**src/rtl/pcs_pkg.sv**
```systemverilog
// Shared package for the 64b/66b PCS transmit path.
// Holds XGMII lane geometry, XGMII control characters, the 7-bit control codes,
// block-type and sync-header constants, the transmit FSM state type, the block
// class type and small helpers shared by the classifier and the encoder top.
package pcs_pkg;

    localparam int unsigned N_CHANNELS = 4;
    localparam int unsigned W_BYTE     = 8;
    localparam int unsigned N_LANES    = 2 * N_CHANNELS;
    localparam int unsigned W_BLOCK    = N_LANES * W_BYTE;

    // XGMII control characters
    localparam logic [7:0] XGMII_IDLE  = 8'h07;
    localparam logic [7:0] XGMII_START = 8'hFB;
    localparam logic [7:0] XGMII_TERM  = 8'hFD;
    localparam logic [7:0] XGMII_ERROR = 8'hFE;

    // 7-bit control codes carried inside control blocks
    localparam logic [6:0] CODE_IDLE  = 7'h00;
    localparam logic [6:0] CODE_ERROR = 7'h1E;

    // Block types
    localparam logic [7:0] BT_C  = 8'h1E;
    localparam logic [7:0] BT_S0 = 8'h78;
    localparam logic [7:0] BT_S4 = 8'h33;

    // Sync headers
    localparam logic [1:0] HDR_DATA = 2'b01;
    localparam logic [1:0] HDR_CTRL = 2'b10;

    // Error block payload: C-type block with every lane coded as error
    localparam logic [W_BLOCK-1:0] EBLOCK_PAYLOAD = {{N_LANES{CODE_ERROR}}, BT_C};

    typedef enum logic [2:0] {StInit, StC, StD, StT, StE} tx_state_e;

    typedef enum logic [2:0] {CLS_C, CLS_S, CLS_D, CLS_T, CLS_E} blk_class_e;

    // Block type for a terminate block whose TERM sits in lane k
    function automatic logic [7:0] bt_term(input logic [2:0] k);
        logic [7:0] bt;
        case (k)
            3'd0:    bt = 8'h87;
            3'd1:    bt = 8'h99;
            3'd2:    bt = 8'hAA;
            3'd3:    bt = 8'hB4;
            3'd4:    bt = 8'hCC;
            3'd5:    bt = 8'hD2;
            3'd6:    bt = 8'hE1;
            default: bt = 8'hFF;
        endcase
        return bt;
    endfunction

    // Only IDLE and ERROR may appear as plain control lanes inside a block
    function automatic logic is_legal_ctrl(input logic ctrl, input logic [7:0] data);
        return ctrl && ((data == XGMII_IDLE) || (data == XGMII_ERROR));
    endfunction

    function automatic logic [6:0] ctrl_code(input logic [7:0] data);
        return (data == XGMII_ERROR) ? CODE_ERROR : CODE_IDLE;
    endfunction

    // Transmit state machine transition, evaluated once per block
    function automatic tx_state_e tx_next_state(input tx_state_e st, input blk_class_e cls);
        tx_state_e nxt;
        nxt = StE;
        case (st)
            StInit, StC, StT: begin
                if (cls == CLS_C)      nxt = StC;
                else if (cls == CLS_S) nxt = StD;
            end
            StD: begin
                if (cls == CLS_D)      nxt = StD;
                else if (cls == CLS_T) nxt = StT;
            end
            StE: begin
                if (cls == CLS_D)      nxt = StD;
                else if (cls == CLS_C) nxt = StC;
                else if (cls == CLS_T) nxt = StT;
            end
            default: nxt = StE;
        endcase
        return nxt;
    endfunction

endpackage

```
**src/rtl/pcs_tx_encoder_if.sv**
```systemverilog
// XGMII-in / block-out bus of the PCS transmit encoder.
//   i_clk_en      : transfer qualifier
//   i_xgmii_ctrl  : per-lane control flags (lane 0 first on the wire)
//   i_xgmii_data  : per-lane bytes, lane i at [8*i +: 8]
//   o_block_valid : one-cycle new-block strobe
//   o_header      : 2-bit sync header
//   o_payload     : 64-bit block payload, byte 0 at [7:0]
// master drives the XGMII side, slave is the encoder.
interface pcs_tx_encoder_if;
    import pcs_pkg::*;

    logic                         i_clk_en;
    logic [N_CHANNELS-1:0]        i_xgmii_ctrl;
    logic [N_CHANNELS*W_BYTE-1:0] i_xgmii_data;
    logic                         o_block_valid;
    logic [1:0]                   o_header;
    logic [W_BLOCK-1:0]           o_payload;

    modport master (
        output i_clk_en, i_xgmii_ctrl, i_xgmii_data,
        input  o_block_valid, o_header, o_payload
    );

    modport slave (
        input  i_clk_en, i_xgmii_ctrl, i_xgmii_data,
        output o_block_valid, o_header, o_payload
    );

endinterface

```
**src/rtl/pcs_tx_block_classify.sv**
```systemverilog
// Combinational 64b/66b block classifier and encoder.
//   ctrl_i    : 8 lane control flags, lane 0 first
//   data_i    : 8 lane bytes, lane i at [8*i +: 8]
//   cls_o     : block class (C, S, D, T, E)
//   header_o  : sync header for the encoded block
//   payload_o : encoded 64-bit payload (EBLOCK for class E)
module pcs_tx_block_classify
    import pcs_pkg::*;
(
    input  logic [N_LANES-1:0] ctrl_i,
    input  logic [W_BLOCK-1:0] data_i,
    output blk_class_e         cls_o,
    output logic [1:0]         header_o,
    output logic [W_BLOCK-1:0] payload_o
);

    logic [N_LANES-1:0] legal;
    logic [N_LANES-1:0] start;
    logic [N_LANES-1:0] term;
    logic [N_LANES-1:0] t_match;
    logic [6:0]         code [N_LANES];

    always_comb begin
        for (int i = 0; i < N_LANES; i++) begin
            legal[i] = is_legal_ctrl(ctrl_i[i], data_i[W_BYTE*i +: W_BYTE]);
            start[i] = ctrl_i[i] && (data_i[W_BYTE*i +: W_BYTE] == XGMII_START);
            term[i]  = ctrl_i[i] && (data_i[W_BYTE*i +: W_BYTE] == XGMII_TERM);
            code[i]  = ctrl_code(data_i[W_BYTE*i +: W_BYTE]);
        end
        // Tk: data before lane k, TERM at k, legal control after k
        for (int k = 0; k < N_LANES; k++) begin
            t_match[k] = term[k];
            for (int j = 0; j < N_LANES; j++) begin
                if (j < k)      t_match[k] = t_match[k] & ~ctrl_i[j];
                else if (j > k) t_match[k] = t_match[k] & legal[j];
            end
        end
    end

    always_comb begin
        cls_o     = CLS_E;
        header_o  = HDR_CTRL;
        payload_o = EBLOCK_PAYLOAD;
        if (ctrl_i == '0) begin
            cls_o     = CLS_D;
            header_o  = HDR_DATA;
            payload_o = data_i;
        end else if (&legal) begin
            cls_o          = CLS_C;
            payload_o      = '0;
            payload_o[7:0] = BT_C;
            for (int j = 0; j < N_LANES; j++) payload_o[8+7*j +: 7] = code[j];
        end else if ((ctrl_i == 8'h01) && start[0]) begin
            cls_o     = CLS_S;
            payload_o = {data_i[W_BLOCK-1:8], BT_S0};
        end else if ((ctrl_i == 8'h1F) && (&legal[3:0]) && start[4]) begin
            cls_o          = CLS_S;
            payload_o      = '0;
            payload_o[7:0] = BT_S4;
            for (int j = 0; j < 4; j++) payload_o[8+7*j +: 7] = code[j];
            payload_o[63:40] = data_i[63:40];
        end else if (|t_match) begin
            cls_o     = CLS_T;
            payload_o = '0;
            // At most one k can match: a later TERM is not legal control
            for (int k = 0; k < N_LANES; k++) begin
                if (t_match[k]) begin
                    payload_o[7:0] = bt_term(3'(k));
                    for (int j = 0; j < N_LANES; j++) begin
                        if (j < k) begin
                            payload_o[8*(j+1) +: 8] = data_i[8*j +: 8];
                        end else if (j > k) begin
                            payload_o[8+7*j +: 7] = code[j];
                        end
                    end
                end
            end
        end
    end

endmodule

```
**src/rtl/pcs_tx_encoder.sv**
```systemverilog
// 64b/66b transmit encoder: packs two enabled 32-bit XGMII transfers into one
// 64-bit block, classifies it, runs the transmit state machine and registers
// the sync header and payload with a one-cycle valid strobe.
//   i_clk   : TX clock
//   i_reset : asynchronous active-high reset
//   bus     : XGMII input and encoded block output (slave side)
module pcs_tx_encoder
    import pcs_pkg::*;
(
    input logic              i_clk,
    input logic              i_reset,
    pcs_tx_encoder_if.slave  bus
);

    logic                         phase_q, phase_d;
    logic [N_CHANNELS-1:0]        ctrl_lo_q, ctrl_lo_d;
    logic [N_CHANNELS*W_BYTE-1:0] data_lo_q, data_lo_d;
    tx_state_e                    state_q, state_d;
    logic                         valid_q, valid_d;
    logic [1:0]                   header_q, header_d;
    logic [W_BLOCK-1:0]           payload_q, payload_d;

    blk_class_e                   cls;
    logic [1:0]                   cls_header;
    logic [W_BLOCK-1:0]           cls_payload;

    // Stored half supplies lanes 0-3, live transfer supplies lanes 4-7
    pcs_tx_block_classify u_classify (
        .ctrl_i    ({bus.i_xgmii_ctrl, ctrl_lo_q}),
        .data_i    ({bus.i_xgmii_data, data_lo_q}),
        .cls_o     (cls),
        .header_o  (cls_header),
        .payload_o (cls_payload)
    );

    always_comb begin
        phase_d   = phase_q;
        ctrl_lo_d = ctrl_lo_q;
        data_lo_d = data_lo_q;
        state_d   = state_q;
        valid_d   = 1'b0;
        header_d  = header_q;
        payload_d = payload_q;
        if (bus.i_clk_en) begin
            phase_d = ~phase_q;
            if (!phase_q) begin
                ctrl_lo_d = bus.i_xgmii_ctrl;
                data_lo_d = bus.i_xgmii_data;
            end else begin
                state_d = tx_next_state(state_q, cls);
                valid_d = 1'b1;
                if (state_d == StE) begin
                    header_d  = HDR_CTRL;
                    payload_d = EBLOCK_PAYLOAD;
                end else begin
                    header_d  = cls_header;
                    payload_d = cls_payload;
                end
            end
        end
    end

    always_ff @(posedge i_clk or posedge i_reset) begin
        if (i_reset) begin
            phase_q   <= 1'b0;
            ctrl_lo_q <= '0;
            data_lo_q <= '0;
            state_q   <= StInit;
            valid_q   <= 1'b0;
            header_q  <= '0;
            payload_q <= '0;
        end else begin
            phase_q   <= phase_d;
            ctrl_lo_q <= ctrl_lo_d;
            data_lo_q <= data_lo_d;
            state_q   <= state_d;
            valid_q   <= valid_d;
            header_q  <= header_d;
            payload_q <= payload_d;
        end
    end

    assign bus.o_block_valid = valid_q;
    assign bus.o_header      = header_q;
    assign bus.o_payload     = payload_q;

endmodule

```
**src/flat_wrapper.sv**
```systemverilog
// flat-port wrapper written by rule: the top's interface ports become plain ports
module pcs_tx_encoder_flat import pcs_pkg::*;
  (i_clk, i_reset, bus_i_clk_en, bus_i_xgmii_ctrl, bus_i_xgmii_data, bus_o_block_valid, bus_o_header, bus_o_payload);
  pcs_tx_encoder_if bus_i ();
  input logic i_clk;
  input logic i_reset;
  input wire logic [$bits(bus_i.i_clk_en)-1:0] bus_i_clk_en;
  input wire logic [$bits(bus_i.i_xgmii_ctrl)-1:0] bus_i_xgmii_ctrl;
  input wire logic [$bits(bus_i.i_xgmii_data)-1:0] bus_i_xgmii_data;
  output wire logic [$bits(bus_i.o_block_valid)-1:0] bus_o_block_valid;
  output wire logic [$bits(bus_i.o_header)-1:0] bus_o_header;
  output wire logic [$bits(bus_i.o_payload)-1:0] bus_o_payload;
  assign bus_i.i_clk_en = bus_i_clk_en;
  assign bus_i.i_xgmii_ctrl = bus_i_xgmii_ctrl;
  assign bus_i.i_xgmii_data = bus_i_xgmii_data;
  assign bus_o_block_valid = bus_i.o_block_valid;
  assign bus_o_header = bus_i.o_header;
  assign bus_o_payload = bus_i.o_payload;
  pcs_tx_encoder u_core (.i_clk(i_clk), .i_reset(i_reset), .bus(bus_i));
endmodule
```
**config.mk**
```make
export PLATFORM = asap7
export DESIGN_NAME = pcs_tx_encoder_flat
export DESIGN_NICKNAME = d
export VERILOG_FILES = /design/src/rtl/pcs_pkg.sv /design/src/rtl/pcs_tx_encoder_if.sv /design/src/rtl/pcs_tx_block_classify.sv /design/src/rtl/pcs_tx_encoder.sv /design/src/flat_wrapper.sv
export SDC_FILE = /design/constraint.sdc
export NUM_CORES = 1
export LEC_CHECK = 0
export ABC_CLOCK_PERIOD_IN_PS = 420
export BUFFER_PORTS_ARGS = -buffer_cell BUFx2_ASAP7_75t_R
export CORE_ASPECT_RATIO = 0.9
export CORE_UTILIZATION = 40
export CORNER = BC
export CTS_CLUSTER_DIAMETER = 25
export DETAILED_ROUTE_END_ITERATION = 12
export PLACE_DENSITY = 0.67
export SYNTH_ARGS = -nofsm -noshare
export SYNTH_HDL_FRONTEND = slang
export SYNTH_SLANG_ARGS = --single-unit
```
**constraint.sdc**
```tcl
# times in ps, capacitances in fF
create_clock -name i_clk -period 420 [get_ports i_clk]
set_input_delay 42 -clock i_clk [delete_from_list [all_inputs] [get_ports i_clk]]
set_output_delay 42 -clock i_clk [all_outputs]
set_load 5 [all_outputs]
```
* Word level (Yosys, flattened, before mapping)
Cells that the tools add are included.
Storage, ports and cells: word-level logic and storage cells 202, latch bits 0, register bits 107, bits of input ports 39, memories kept 0, ROM bits 0, output and inout port bits 67, memory bits (writable) 0
Operators by class: reduce and logical (&&, ||, !) cells 38, shift-type cells 0, bitwise gates (word level) 64, $mul 0, eq/ne operators 36, magnitude comparators 0, div/mod/pow operators 0, add/sub/neg operators 0, muxes and demuxes 57
Operators by type and width (count):
- $mux W64 | 7
- $mux W42 | 6
- $mux W35 | 6
- $eq A8 B8 Y1 const B | 18
- $eq A8 B3 Y1 const B | 8
- $and A1 B1 Y1 | 56
- $mux W56 | 1
- $mux W48 | 1
- $mux W47 | 1
- $mux W40 | 1
- $mux W5 | 8
- $mux W3 | 13
- $mux W32 | 1
- $mux W28 | 1
- $mux W24 | 1
- $logic_and A1 B1 Y1 | 21
- $mux W21 | 1
- $mux W16 | 1
- $mux W14 | 1
- $eq A3 B2 Y1 const B | 4
- $pmux W3 S3 | 1
- $eq A8 B1 Y1 const B | 1
- $eq A8 B5 Y1 const B | 1
- $logic_not A8 Y1 | 1
- 14 further kinds | 34

* Logic depth before layout (Yosys ltp)
Gate-level depths: netlist of the first run.
depth after elaboration 34, gate-level depth with buffers 12, depth with buffers taken out 9

* Modules after synthesis
Synthesis of the first run repeated with hierarchy kept, for this count alone.
Second synthesis, totals: cell total of the unflattened synthesis 935, area, all modules 119.731 um2
Modules (own cells, without submodules):
- pcs_tx_encoder | instances 1, cells an instance 481, area an instance 73.192 um2, seq. area each 40.562 um2
- pcs_tx_block_classify | instances 1, cells an instance 454, area an instance 46.539 um2, seq. area each 0.000 um2

* Worst setup path before layout of the first run
Ideal clock, no wire load.
path type register -> register, start point reg u_core.data_lo_q[31], end point reg u_core.payload_q[6], in the netlist u_core.bus.o_payload[6], required time 404.6 ps, library setup time 15.4 ps, stages on the path, launching flop included 12, buffers on the path 2, arrival 310.7 ps, path slack 93.9 ps, clock period less this slack 326.1 ps, cell sequence DFFASRHQNx1 > BUFx6f > OR5x1 > OR3x2 > AO221x1 > OR4x1 > AOI22x1 > NAND2x1 > AO21x2 > BUFx6f > AO21x1 > AOI22x1
Between the ends: cells in the longest elaborated chain, start to end 24, elaborated cells between the ends (all ways) 65, those cells by class eq/ne: 7; mux: 27; bitwise: 22; reduce/logical: 9
Ends and longest elaborated chain:
- start: declaration | RTL line pcs_tx_encoder.sv:17 | logic [N_CHANNELS*W_BYTE-1:0] data_lo_q, data_lo_d;
- start signal: assignment | RTL line pcs_tx_encoder.sv:75 | data_lo_q <= data_lo_d;
- $eq A8 B8 Y1 | RTL line pcs_tx_block_classify.sv:27 | term[i] = ctrl_i[i] && (data_i[W_BYTE*i +: W_BYTE] == XGMII_TERM);
- $logic_and A1 B1 Y1 | RTL line pcs_tx_block_classify.sv:27
- $and A1 B1 Y1 (3 in a row) | RTL line pcs_tx_block_classify.sv:34 | if (j < k) t_match[k] = t_match[k] & ~ctrl_i[j];
- $and A1 B1 Y1 (4 in a row) | RTL line pcs_tx_block_classify.sv:35 | else if (j > k) t_match[k] = t_match[k] & legal[j];
- $reduce_or A8 Y1 | RTL line pcs_tx_block_classify.sv:62 | end else if (|t_match) begin
- $mux W3 | RTL line pcs_tx_block_classify.sv:62
- $mux W3 | RTL line pcs_tx_block_classify.sv:56 | end else if ((ctrl_i == 8'h1F) && (&legal[3:0]) && start[4]) begin
- $mux W3 | RTL line pcs_tx_block_classify.sv:53 | end else if ((ctrl_i == 8'h01) && start[0]) begin
- (+3 left out)
- $mux W3 | RTL line pcs_pkg.sv:74, pcs_pkg.sv:79
- $mux W3 | RTL line pcs_pkg.sv:78 | else if (cls == CLS_C) nxt = StC;
- $mux W3 | RTL line pcs_pkg.sv:77 | if (cls == CLS_D) nxt = StD;
- $pmux W3 S3 | RTL line pcs_pkg.sv:67 | case (st)
- $mux W3 | RTL line pcs_tx_encoder.sv:46 | if (!phase_q) begin
- $mux W3 | RTL line pcs_tx_encoder.sv:44 | if (bus.i_clk_en) begin
- $eq A3 B3 Y1 | RTL line pcs_tx_encoder.sv:52 | if (state_d == StE) begin
- $mux W64 (*) | RTL line pcs_tx_encoder.sv:52
- end signal: assignment | RTL line pcs_tx_encoder.sv:79 | payload_q <= payload_d;
- end: declaration | RTL line pcs_tx_encoder.sv:21 | logic [W_BLOCK-1:0] payload_q, payload_d;
Every way passes the cells marked *; elsewhere a longest branch is shown, timed or not. The select of a mux whose other input is x is not followed. A chain may end at the register's enable or synchronous reset.

* Worst setup path after layout of the first run
start point reg u_core.data_lo_q[30], end point reg u_core.payload_q[28], in the netlist u_core.bus.o_payload[28]
Between the ends: cells in the longest elaborated chain, start to end 25, elaborated cells between the ends (all ways) 69, those cells by class eq/ne: 7; mux: 31; bitwise: 22; reduce/logical: 9
Ends and longest elaborated chain (RTL line):
- parallel branches: the longest is 24 deep, another holds $eq A8 B8 Y1
- $mux W64 (*) | pcs_tx_encoder.sv:52
Mark *: on every way between the ends. The select of a mux whose other input is x is not followed.

==> results of run 1 <==
[cells in the final DEF (no fill, tap or decap), types with 8 or more instances in the layout]
master and count:
INVx1 118, BUFx4 9, OR5x1 20, AND3x1 25
NOR2x1 22, OA22x2 20, AND4x1 16, OAI21x1 22
AND5x1 13, DFFASRHQNx1 107, OAI22x1 18, AOI21x1 22
BUFx2 107, TIEHIx1 107, OA21x2 115, AOI22x1 18
OR2x2 25, NAND2x1 77, AND2x2 26, BUFx3 15
OR4x1 25, AO21x1 45, OA222x2 8, OR3x1 36
OA211x2 8
[flip-flops by register name (all words and copies together) (netlist names)]
name / flops
u_core.state_q: 3
u_core.ctrl_lo_q: 4
u_core.bus.o_header: 2
u_core.bus.o_payload: 64
u_core.bus.o_block_valid: 1
u_core.phase_q: 1
u_core.data_lo_q: 32
[stage by stage]
step | std cells | power (W)
floorplan | 1009 | 0.00147
global placement | 1184 | 0.00162
detailed placement | 1184 | 0.00162
CTS | 1200 | 0.00182
global route | 1200 | 0.00188
finish | 1200 | 0.00183
[how the worst min path moves through the flow]
stage,endpoint,startpoint,slack [ps]
2_1_floorplan,u_core.bus.o_payload[42],u_core.bus.o_payload[42],37
3_3_place_gp,u_core.bus.o_payload[7],u_core.bus.o_payload[7],38
3_5_place_dp,u_core.bus.o_payload[7],u_core.bus.o_payload[7],38
4_1_cts,u_core.data_lo_q[20],bus_i_xgmii_data[20],8
5_1_grt,u_core.data_lo_q[24],bus_i_xgmii_data[24],6
6_report,u_core.data_lo_q[16],bus_i_xgmii_data[16],7
[power breakdown]
part / total [W] / switching (W) / internal, W / leakage [nW]
clock: 0.000204 / 0.000138 / 0.0000659 / 1.11
sequential: 0.000714 / 0.000172 / 0.000543 / 12.8
combinational: 0.000911 / 0.000526 / 0.000384 / 60.3
total: 0.00183 / 0.000836 / 0.000993 / 74.2
[final cells by class]
| class | instances | share of cell area [%] |
|---|---|---|
| clock inverters | 5 | 0.501 |
| tie cells | 107 | 3.57 |
| repair buffers | 123 | 7.17 |
| flip-flops and latches | 107 | 30.9 |
| multi-input cells | 609 | 50.3 |
| clock buffers | 11 | 0.812 |
| well taps | 118 | 2.63 |
| inverters | 120 | 4.03 |
[layer usage]
| layer | global-route usage (%) | share of wire (%) |
|---|---|---|
| M7 | 0.205 | 0.24 |
| M6 | 0.0501 | 0.059 |
| M5 | 2.43 | 3.1 |
| M4 | 4.07 | 15 |
| M3 | 21.2 | 45 |
| M2 | 26.8 | 36 |
[logic make-up (layout without fill, tap and decap cells)]
group                     after synthesis  count (layout)  synth area share (%)
AOI/OAI and AO/OA                     309             309                  31.7
and+or+nand+nor                       299             299                  24.5
buffers and inverters                 186             259                  8.89
DFF                                   107             107                  34.7
other                                   1             107                0.0374
xor gates and xnor gates                1               1                 0.137
[worst register-to-register path, stage by stage (launching register included)]
cell and delay (ps):
DFFASRHQNx1 62, OR5x1 50, OR3x2 38, AO221x1 33, OR4x1 35, AOI22x1 33
NAND2x1 11, AO21x2 49, OR2x2 42, OAI22x1 13
==> results.yml, run 1 <==
layout:
  num-fill-cells: 1558
  seqCellArea_um2: 40.6
  syn_to_final_growth_pct: 12.2
  stdcell_area_um2: 131
  final_util_pct: 45.8
  drive_gt1_share_pct: 33.2
  multi_input_area_um2: 66.0
  antennaDiodeCount: 0
  layout.nets: 1116
power:
  power_leakage_nw: 74.2
  ir_drop_v: 0.00376
  power.density_nw_per_um2: 14000
run:
  drv_cap: 0
detailed_routing:
  wl_per_cell_um: 2.83
  num_vias: 10000
  firstDrtPassIters: 4
  vias_per_cell: 8.35
  route.m3.wl_um: 1540
  postRouteAntennaNets: 0
  wl_m4_um: 507
  drtIter0Drc: 381
  drc: 0
  drt-total-wl_um: 3400
  m2Wirelength_um: 1230
global_routing:
  grt_pass1_vias: 8659
  grt_max_degree: 69
  grt-ovfl-total: 0
  grt_pass1_wl_um: 5020
  grt_usage_pct: 11.1
sta:
  timing.final.ws_setup_ps: 43.2
  setup_viol: 0
  min_period_over_period_pct: 89.7
  setup_tns_ps: 0
  tightest_slew_ps: 252
  slew_violations: 0
  relSlewSlack_pct: 21.3
  rsz0062_at_grt: "false"
  finalHoldViolCount: 0
  period_needed_ps: 377
  final.setup_skew_ps: 6.71
  hold_ws_ps: 6.92
  fmax_mhz: 2650
yosys:
  yosysMostFrequentCell: "INVx1"
  syn-cell-area_um2: 117
  avgSynthCellArea_um2: 0.129
  synth_flop_cell: "DFFASRHQNx1"
  synth_cells: 903
  yosysUniqueCellTypes: 40
  ys_warn_count: 1
  ys_seq_area_share_pct: 34.7
  synth_common_cells: "INVx1, OA21x2, DFFASRHQNx1, NAND2x1, BUFx2"
  synthTopCellsByArea: "DFFASRHQNx1, OA21x2, NAND2x1"
  synth_seq_cells: 107
  synth_top_cell_by_area: "DFFASRHQNx1"
  yosys.area.top_type_share_pct: 34.7
  async_flop_share_pct: 100
worst_setup_path:
  reg2reg_depth: 9
  crit_end: "u_core.bus.o_payload[28]"
  reg2reg_slack_ps: 43
  path_delay_family: "simple AND/OR/NAND/NOR gates"
  cp-end-kind: "flip-flop"
  cpPeakStageDelay_ps: 62
  crit_chain: "OR5x1 -> OR3x2 -> AO221x1 -> OR4x1 -> AOI22x1 -> NAND2x1 -> AO21x2 -> OR2x2 -> OAI22x1"
  critPathKind: "flip-flop to flip-flop"
  cp_num_buf_inv: 0
  critPathLaunchType: "flip-flop"
  path_max_fanout: 26
  arrival_ps: 417
  startpoint: "u_core.data_lo_q[30]"
  slowest_stage: "DFFASRHQNx1"
  critPathRequiredTime_ps: 461
  r2r_end: "u_core.bus.o_payload[28]"
  rr_startpoint: "u_core.data_lo_q[30]"
  worstSetupPathDepth: 9
clock_network:
  numCtsBuffers: 9
  cts_resized: 0
  clk_latency_ps: 55
  cts_tree: "built"
  cts_root_buf: "BUFx4"
  h-tree-depth: 3
  clk_pin_slew_worst_paths_ps: 30
  postCtsSetupRepairBufs: 0
  cts_hold_buf: 0
  ctsLongestPathBuffers: 2
  clock_sinks: 107
die:
  rows: 59
  initial_core_util_pct: 40.8
  coreArea_um2: 286
  die_area_um2: 365
  fp.dieW_um: 20.0
  io_pins: 106
  die_y_um: 18.2
place:
  hpwlAfterDp_um: 2580
  detailed_place.area_um2: 129
  portBuffers: 105
  pre_cts_ws_ps: 49.8
  gp_congestion: 0.637
worst_hold_path:
  worstHoldPathCells: 2
  hold_path_class: "input pin to flip-flop"
status:
  status: "finished, final reports clean"
Power figures use the tool's default switching activity.
==> inputs of run 2 (changes only) <==
--- a/config.mk
+++ b/config.mk
@@ -5,11 +5,13 @@
 export SDC_FILE = /design/constraint.sdc
 export NUM_CORES = 1
 export LEC_CHECK = 0
+export ABC_AREA = 1
 export ABC_CLOCK_PERIOD_IN_PS = 420
 export BUFFER_PORTS_ARGS = -buffer_cell BUFx2_ASAP7_75t_R
 export CORE_ASPECT_RATIO = 0.9
 export CORE_UTILIZATION = 40
 export CORNER = BC
+export CTS_BUF_LIST = BUFx16f_ASAP7_75t_R
 export CTS_CLUSTER_DIAMETER = 25
 export DETAILED_ROUTE_END_ITERATION = 12
 export PLACE_DENSITY = 0.67
==> run 2 against run 1 <==
Count of clock-buffer cells in the layout down 2. First-iteration DRC count down 39%. Largest cell class unchanged. Clock power up 79%. Synthesized cell count up 30%. Final cell count up 24%. Utilization down 0.41 points. Critical endpoint is now u_core.bus.o_payload[46]. Routed wire length up 12%. Setup slack worse by 1.1 ps. Area after synthesis up 21%. Worst hold slack better by 14 ps. Via count up 8.9%.
==> results.yml, run 2 <==
status:
  status: "finished, final reports clean"
worst_setup_path:
  cp_num_buf_inv: 2
  critPathLaunchType: "flip-flop"
  crit_chain: "NAND2x1 -> NOR2x1 -> NAND3x1 -> NOR2x1 -> AOI21x1 -> NAND2x2 -> NOR2x2 -> NAND3x2 -> INVx4 -> NAND3x2 -> NAND3x2 -> BUFx6f -> NOR3x1 -> OAI21x1"
  arrival_ps: 404
  critPathKind: "flip-flop to flip-flop"
  cp_common_cell: "NAND3x2"
  cp-end-kind: "flip-flop"
  critPathRequiredTime_ps: 446
  slowest_stage: "DFFASRHQNx1"
  path_max_fanout: 18
  cpPeakStageDelay_ps: 58
  path_delay_family: "simple AND/OR/NAND/NOR gates"
die:
  io_pins: 106
  die_area_um2: 432
  rows: 65
  initial_core_util_pct: 40.8
  fp.dieW_um: 21.8
  coreArea_um2: 346
  die_y_um: 19.8
yosys:
  yosys.area.top_type_share_pct: 28.8
  ys_warn_count: 1
  synth_flop_cell: "DFFASRHQNx1"
  synth_top_cell_by_area: "DFFASRHQNx1"
  yosysMostFrequentCell: "NAND2x1"
  async_flop_share_pct: 100
  syn-cell-area_um2: 141
  synth_seq_cells: 107
  synthTopCellsByArea: "DFFASRHQNx1, NAND2x1, OAI21x1"
  yosysUniqueCellTypes: 37
  synth_common_cells: "NAND2x1, INVx1, NOR2x1, OAI21x1, DFFASRHQNx1"
  synth_cells: 1177
  avgSynthCellArea_um2: 0.120
  ys_seq_area_share_pct: 28.8
detailed_routing:
  highest_layer: "M5"
  num_vias: 10900
  vias_per_cell: 7.35
  drt-total-wl_um: 3790
  m2Wirelength_um: 1460
  drtIter0Drc: 231
  wl_m4_um: 434
  route.m3.wl_um: 1820
  drc: 0
  postRouteAntennaNets: 0
  wl_per_cell_um: 2.55
  firstDrtPassIters: 7
global_routing:
  grt_usage_pct: 10.7
  grt_pass1_vias: 9623
  grt-ovfl-total: 0
  grt_pass1_wl_um: 5690
  grt_max_degree: 49
power:
  power_leakage_nw: 84.3
  power.density_nw_per_um2: 14400
  pwr-share-comb_pct: 50.3
  ir_drop_v: 0.00419
  switching_share_pct: 49.0
  clkPwrFrac_pct: 16.2
  p_seq_share_pct: 33.5
  power.internal_w: 0.00115
  power.switching_w: 0.00111
sta:
  slew_violations: 0
  hold_ws_ps: 20.5
  final.setup_skew_ps: 5.82
  rsz0062_at_grt: "false"
  setup_viol: 0
  finalHoldViolCount: 0
  tightest_slew_ps: 207
  min_period_over_period_pct: 90.0
  relSlewSlack_pct: 35.2
  fmax_mhz: 2650
  setup_tns_ps: 0
  period_needed_ps: 378
clock_network:
  ctsLongestPathBuffers: 2
  cts_hold_buf: 0
  cts_root_buf: "BUFx16f"
  clk_latency_ps: 43
  postCtsSetupRepairBufs: 0
  numCtsBuffers: 9
  cts_tree: "built"
  clock_sinks: 107
  h-tree-depth: 3
  cts_resized: 0
  clk_pin_slew_worst_paths_ps: 12
layout:
  drive_gt1_share_pct: 19.0
  antennaDiodeCount: 0
  final_common_cell: "NAND2x1"
  layout.nets: 1390
  largest_reg_flops: 64
  syn_to_final_growth_pct: 11.3
  final_cell_mix: "NAND2x1, INVx1, NOR2x1"
worst_hold_path:
  hold_path_class: "input pin to flip-flop"
place:
  gp_congestion: 0.678
  portBuffers: 105
  hpwlAfterDp_um: 3030
run:
  drv_cap: 0
[run 2: path summary, 6_finish.rpt]
kind                                                from                       end  slack (ps)  depth (start not counted)
worst max-delay path                 u_core.ctrl_lo_q[1]  u_core.bus.o_payload[46]          42                         14
worst min-delay path                        bus_i_clk_en            u_core.phase_q          21                          2
worst max register to register       u_core.ctrl_lo_q[1]  u_core.bus.o_payload[46]          42                         14
worst min register to register  u_core.bus.o_payload[28]  u_core.bus.o_payload[28]          40                          1
max in group asynchronous                        i_reset      u_core.data_lo_q[22]         280                          3
min in group asynchronous                        i_reset  u_core.bus.o_block_valid          30                          2
[run 2: layout make-up]
cell class	count	area [um^2]
Clock buffer	9	2.89
Clock inverter	6	0.714
Fill cell	1856	189
Inverter	185	8.46
Multi-Input combinational cell	812	85.8
Sequential cell	107	40.6
Tap cell	130	3.79
Tie cell	107	4.68
Timing Repair Buffer	129	9.99
[run 2: metrics by stage]
step	instance area, um^2	setup slack (ps)	std cells	total power, W	util [%]
floorplan	146	103	1283	0.00169	-
global placement	153	58.5	1470	0.00189	44.3
detailed placement	153	59.0	1470	0.00189	44.3
CTS	157	56.0	1485	0.00226	45.3
global route	157	37.6	1485	0.00233	45.3
finish	157	42.0	1485	0.00226	45.3
[run 2: worst register-to-register path, delay by kind of cell, from the launching register on]
kind / cells / stage delay, ps
AOI/OAI and AO/OA: 2 / 48
buffers and inverters: 2 / 35
DFF: 1 / 58
and+or+nand+nor: 10 / 223
[run 2: cell families after synthesis]
family | share of synthesized area [%]
AND/OR/NAND/NOR | 34.6
AO/OA/AOI/OAI | 26.1
XOR/XNOR | 0.114
other | 0.0310
flip-flops | 28.8
buffers and inverters | 10.4
[run 2: power by group through the flow]
stage	Clock, W	Combinational [W]	Sequential [W]
3_5_place_dp	0	0.00113	0.000760
6_report	0.000365	0.00114	0.000758
2_1_floorplan	0	0.00100	0.000687
3_3_place_gp	0	0.00113	0.000760
4_1_cts	0.000370	0.00114	0.000753
5_1_grt	0.000381	0.00119	0.000764
[run 2: layer usage]
metal / global-route usage [%] / up-vias
M7: 0 / -
M1: - / 4009
M2: 25.6 / 6021
M5: 1.81 / 0
M3: 21.3 / 786
M6: 0 / 0
M4: 3.53 / 92
==> inputs of run 3 (changes only) <==
==> constraint.sdc (replaced) <==
# times in ps, capacitances in fF
create_clock -name i_clk -period 420 [get_ports i_clk]
set_input_delay 0 -clock i_clk [delete_from_list [all_inputs] [get_ports i_clk]]
set_output_delay 0 -clock i_clk [all_outputs]
set_load 5 [all_outputs]
==> run 3 against run 2 <==
Setup slack lost 1.5 ps. Via count is 2.6% higher. Largest cell class unchanged. Clock power rose by 6.3%. Critical endpoint is now u_core.bus.o_payload[51]. Final area rose by 4.1%. Register-to-register slack lost 2 ps. Clock skew is 0.57 ps lower. Power up 1.8%.
==> results.yml, run 3 (synthesis gave the netlist of run 2 again) <==
status:
  status: "finished, final reports clean"
layout:
  seqCellArea_um2: 40.6
  drive_gt1_share_pct: 23.4
  final_cell_mix: "BUFx2, NAND2x1, INVx1"
  syn_to_final_growth_pct: 15.8
  final_common_cell: "BUFx2"
  num-fill-cells: 1881
  multi_input_area_um2: 85.8
  largest_reg_flops: 64
  layout.nets: 1467
  antennaDiodeCount: 0
die:
  io_pins: 106
  die_y_um: 19.8
  rows: 65
  initial_core_util_pct: 40.8
  coreArea_um2: 346
  die_area_um2: 432
  fp.dieW_um: 21.8
sta:
  relSlewSlack_pct: 32.8
  slew_violations: 0
  setup_viol: 0
  tightest_slew_ps: 215
  rsz0062_at_grt: "false"
  fmax_mhz: 2640
  final.setup_skew_ps: 5.26
  period_needed_ps: 379
  setup_tns_ps: 0
  min_period_over_period_pct: 90.3
  finalHoldViolCount: 0
  hold_ws_ps: 3.78
detailed_routing:
  m2Wirelength_um: 1470
  route.m3.wl_um: 1860
  drt-total-wl_um: 3860
  num_vias: 11200
  firstDrtPassIters: 4
  wl_m4_um: 470
  drtIter0Drc: 198
  wl_per_cell_um: 2.47
  postRouteAntennaNets: 0
  drc: 0
  vias_per_cell: 7.16
clock_network:
  clk_latency_ps: 42
  ctsLongestPathBuffers: 2
  clk_pin_slew_worst_paths_ps: 12
  cts_tree: "built"
  cts_root_buf: "BUFx16f"
  h-tree-depth: 3
  numCtsBuffers: 9
  clock_sinks: 107
worst_setup_path:
  arrival_ps: 407
  startpoint: "u_core.ctrl_lo_q[1]"
  slowest_stage: "DFFASRHQNx1"
  cpPeakStageDelay_ps: 59
  critPathLaunchType: "flip-flop"
  cp_num_buf_inv: 3
  cp-end-kind: "flip-flop"
  rr_startpoint: "u_core.ctrl_lo_q[1]"
  path_max_fanout: 13
  crit_chain: "NAND2x1 -> NOR2x1 -> NAND3x1 -> NOR2x1 -> AOI21x1 -> NAND2x2 -> NOR2x2 -> NAND3x2 -> INVx4 -> NAND3x2 -> NAND3x2 -> BUFx3 -> NOR3x1 -> OAI21x1 -> BUFx2"
  critPathRequiredTime_ps: 447
  critPathKind: "flip-flop to flip-flop"
  cp_common_cell: "NAND3x2"
  path_delay_family: "simple AND/OR/NAND/NOR gates"
power:
  ir_drop_v: 0.00420
  power.density_nw_per_um2: 14100
  power_leakage_nw: 88.1
place:
  portBuffers: 105
  gp_congestion: 0.639
  hpwlAfterDp_um: 2960
global_routing:
  grt_pass1_vias: 9979
  grt_max_degree: 108
  grt_usage_pct: 10.9
  grt-ovfl-total: 0
  grt_pass1_wl_um: 5820
run:
  drv_cap: 0
worst_hold_path:
  hold_path_class: "input pin to asynchronous set/reset pin"
==> run 3: cell count changes in the layout (fill, tap and decap cells not counted), sizes merged <==
cell and delta:
CKINVDC +2, BUF +77, INV -1
==> run 3: worst paths after layout <==
check | to | slack (ps) | cells after the start
max | u_core.bus.o_payload[51] | 41 | 15
min | u_core.bus.o_header[1] | 4 | 5
max reg2reg | u_core.bus.o_payload[51] | 41 | 15
min reg2reg | u_core.bus.o_header[0] | 39 | 1
max in group asynchronous | u_core.data_lo_q[26] | 345 | 5
min in group i_clk | u_core.data_lo_q[21] | 5 | 4
==> run 3: worst reg2reg max path, stage by stage, from the launching register on <==
cell         delay, ps
DFFASRHQNx1         59
NAND2x1             40
NOR2x1              21
NAND3x1             14
NOR2x1              20
AOI21x1             36
NAND2x2             17
NOR2x2              22
NAND3x2             14
INVx4               13
NAND3x2             13
NAND3x2             19
BUFx3               31
NOR3x1              23
OAI21x1             11
BUFx2               15
==> run 3: final cells by class <==
type                       instances  area share [%]
inverter                         185            5.18
tie                              107            2.87
multi-input combinational        812            52.5
clock buffer                       9            1.77
clock inverter                     7           0.875
sequential                       107            24.8
timing repair buffer             206            9.60
tap                              130            2.32
==> run 3: per-stage QoR <==
step	power [W]	cell area, um^2	setup WS (ps)	util (%)	cells
CTS	0.00229	163	45.6	47.2	1562
finish	0.00230	163	40.5	47.2	1563
floorplan	0.00169	146	103	-	1283
detailed placement	0.00188	153	49.2	44.3	1467
global route	0.00237	163	29.6	47.2	1563
global placement	0.00188	153	50.8	44.3	1467
==> run 3: report_power, final <==
part	internal, W	switching [W]
logic	0.000399	0.000761
registers	0.000573	0.000183
clock network	0.000210	0.000178
==> run 3: what timing repair did <==
item / in CTS / in global routing
setup buffers: 0 / 0
hold endpoints to repair: 95 / 3
hold buffers: 79 / 1
gates resized for setup: 0 / 0
==> run 3: layer usage <==
| metal | up-vias | GRT usage (%) | part of all wire, % |
|---|---|---|---|
| M3 | 758 | 21.8 | 48 |
| M5 | 0 | 1.53 | 1.8 |
| M2 | 6195 | 26.4 | 38 |
| M1 | 4163 | - | - |
| M7 | - | 0 | 0 |
| M4 | 79 | 3.01 | 12 |
| M6 | 0 | 0 | 0 |
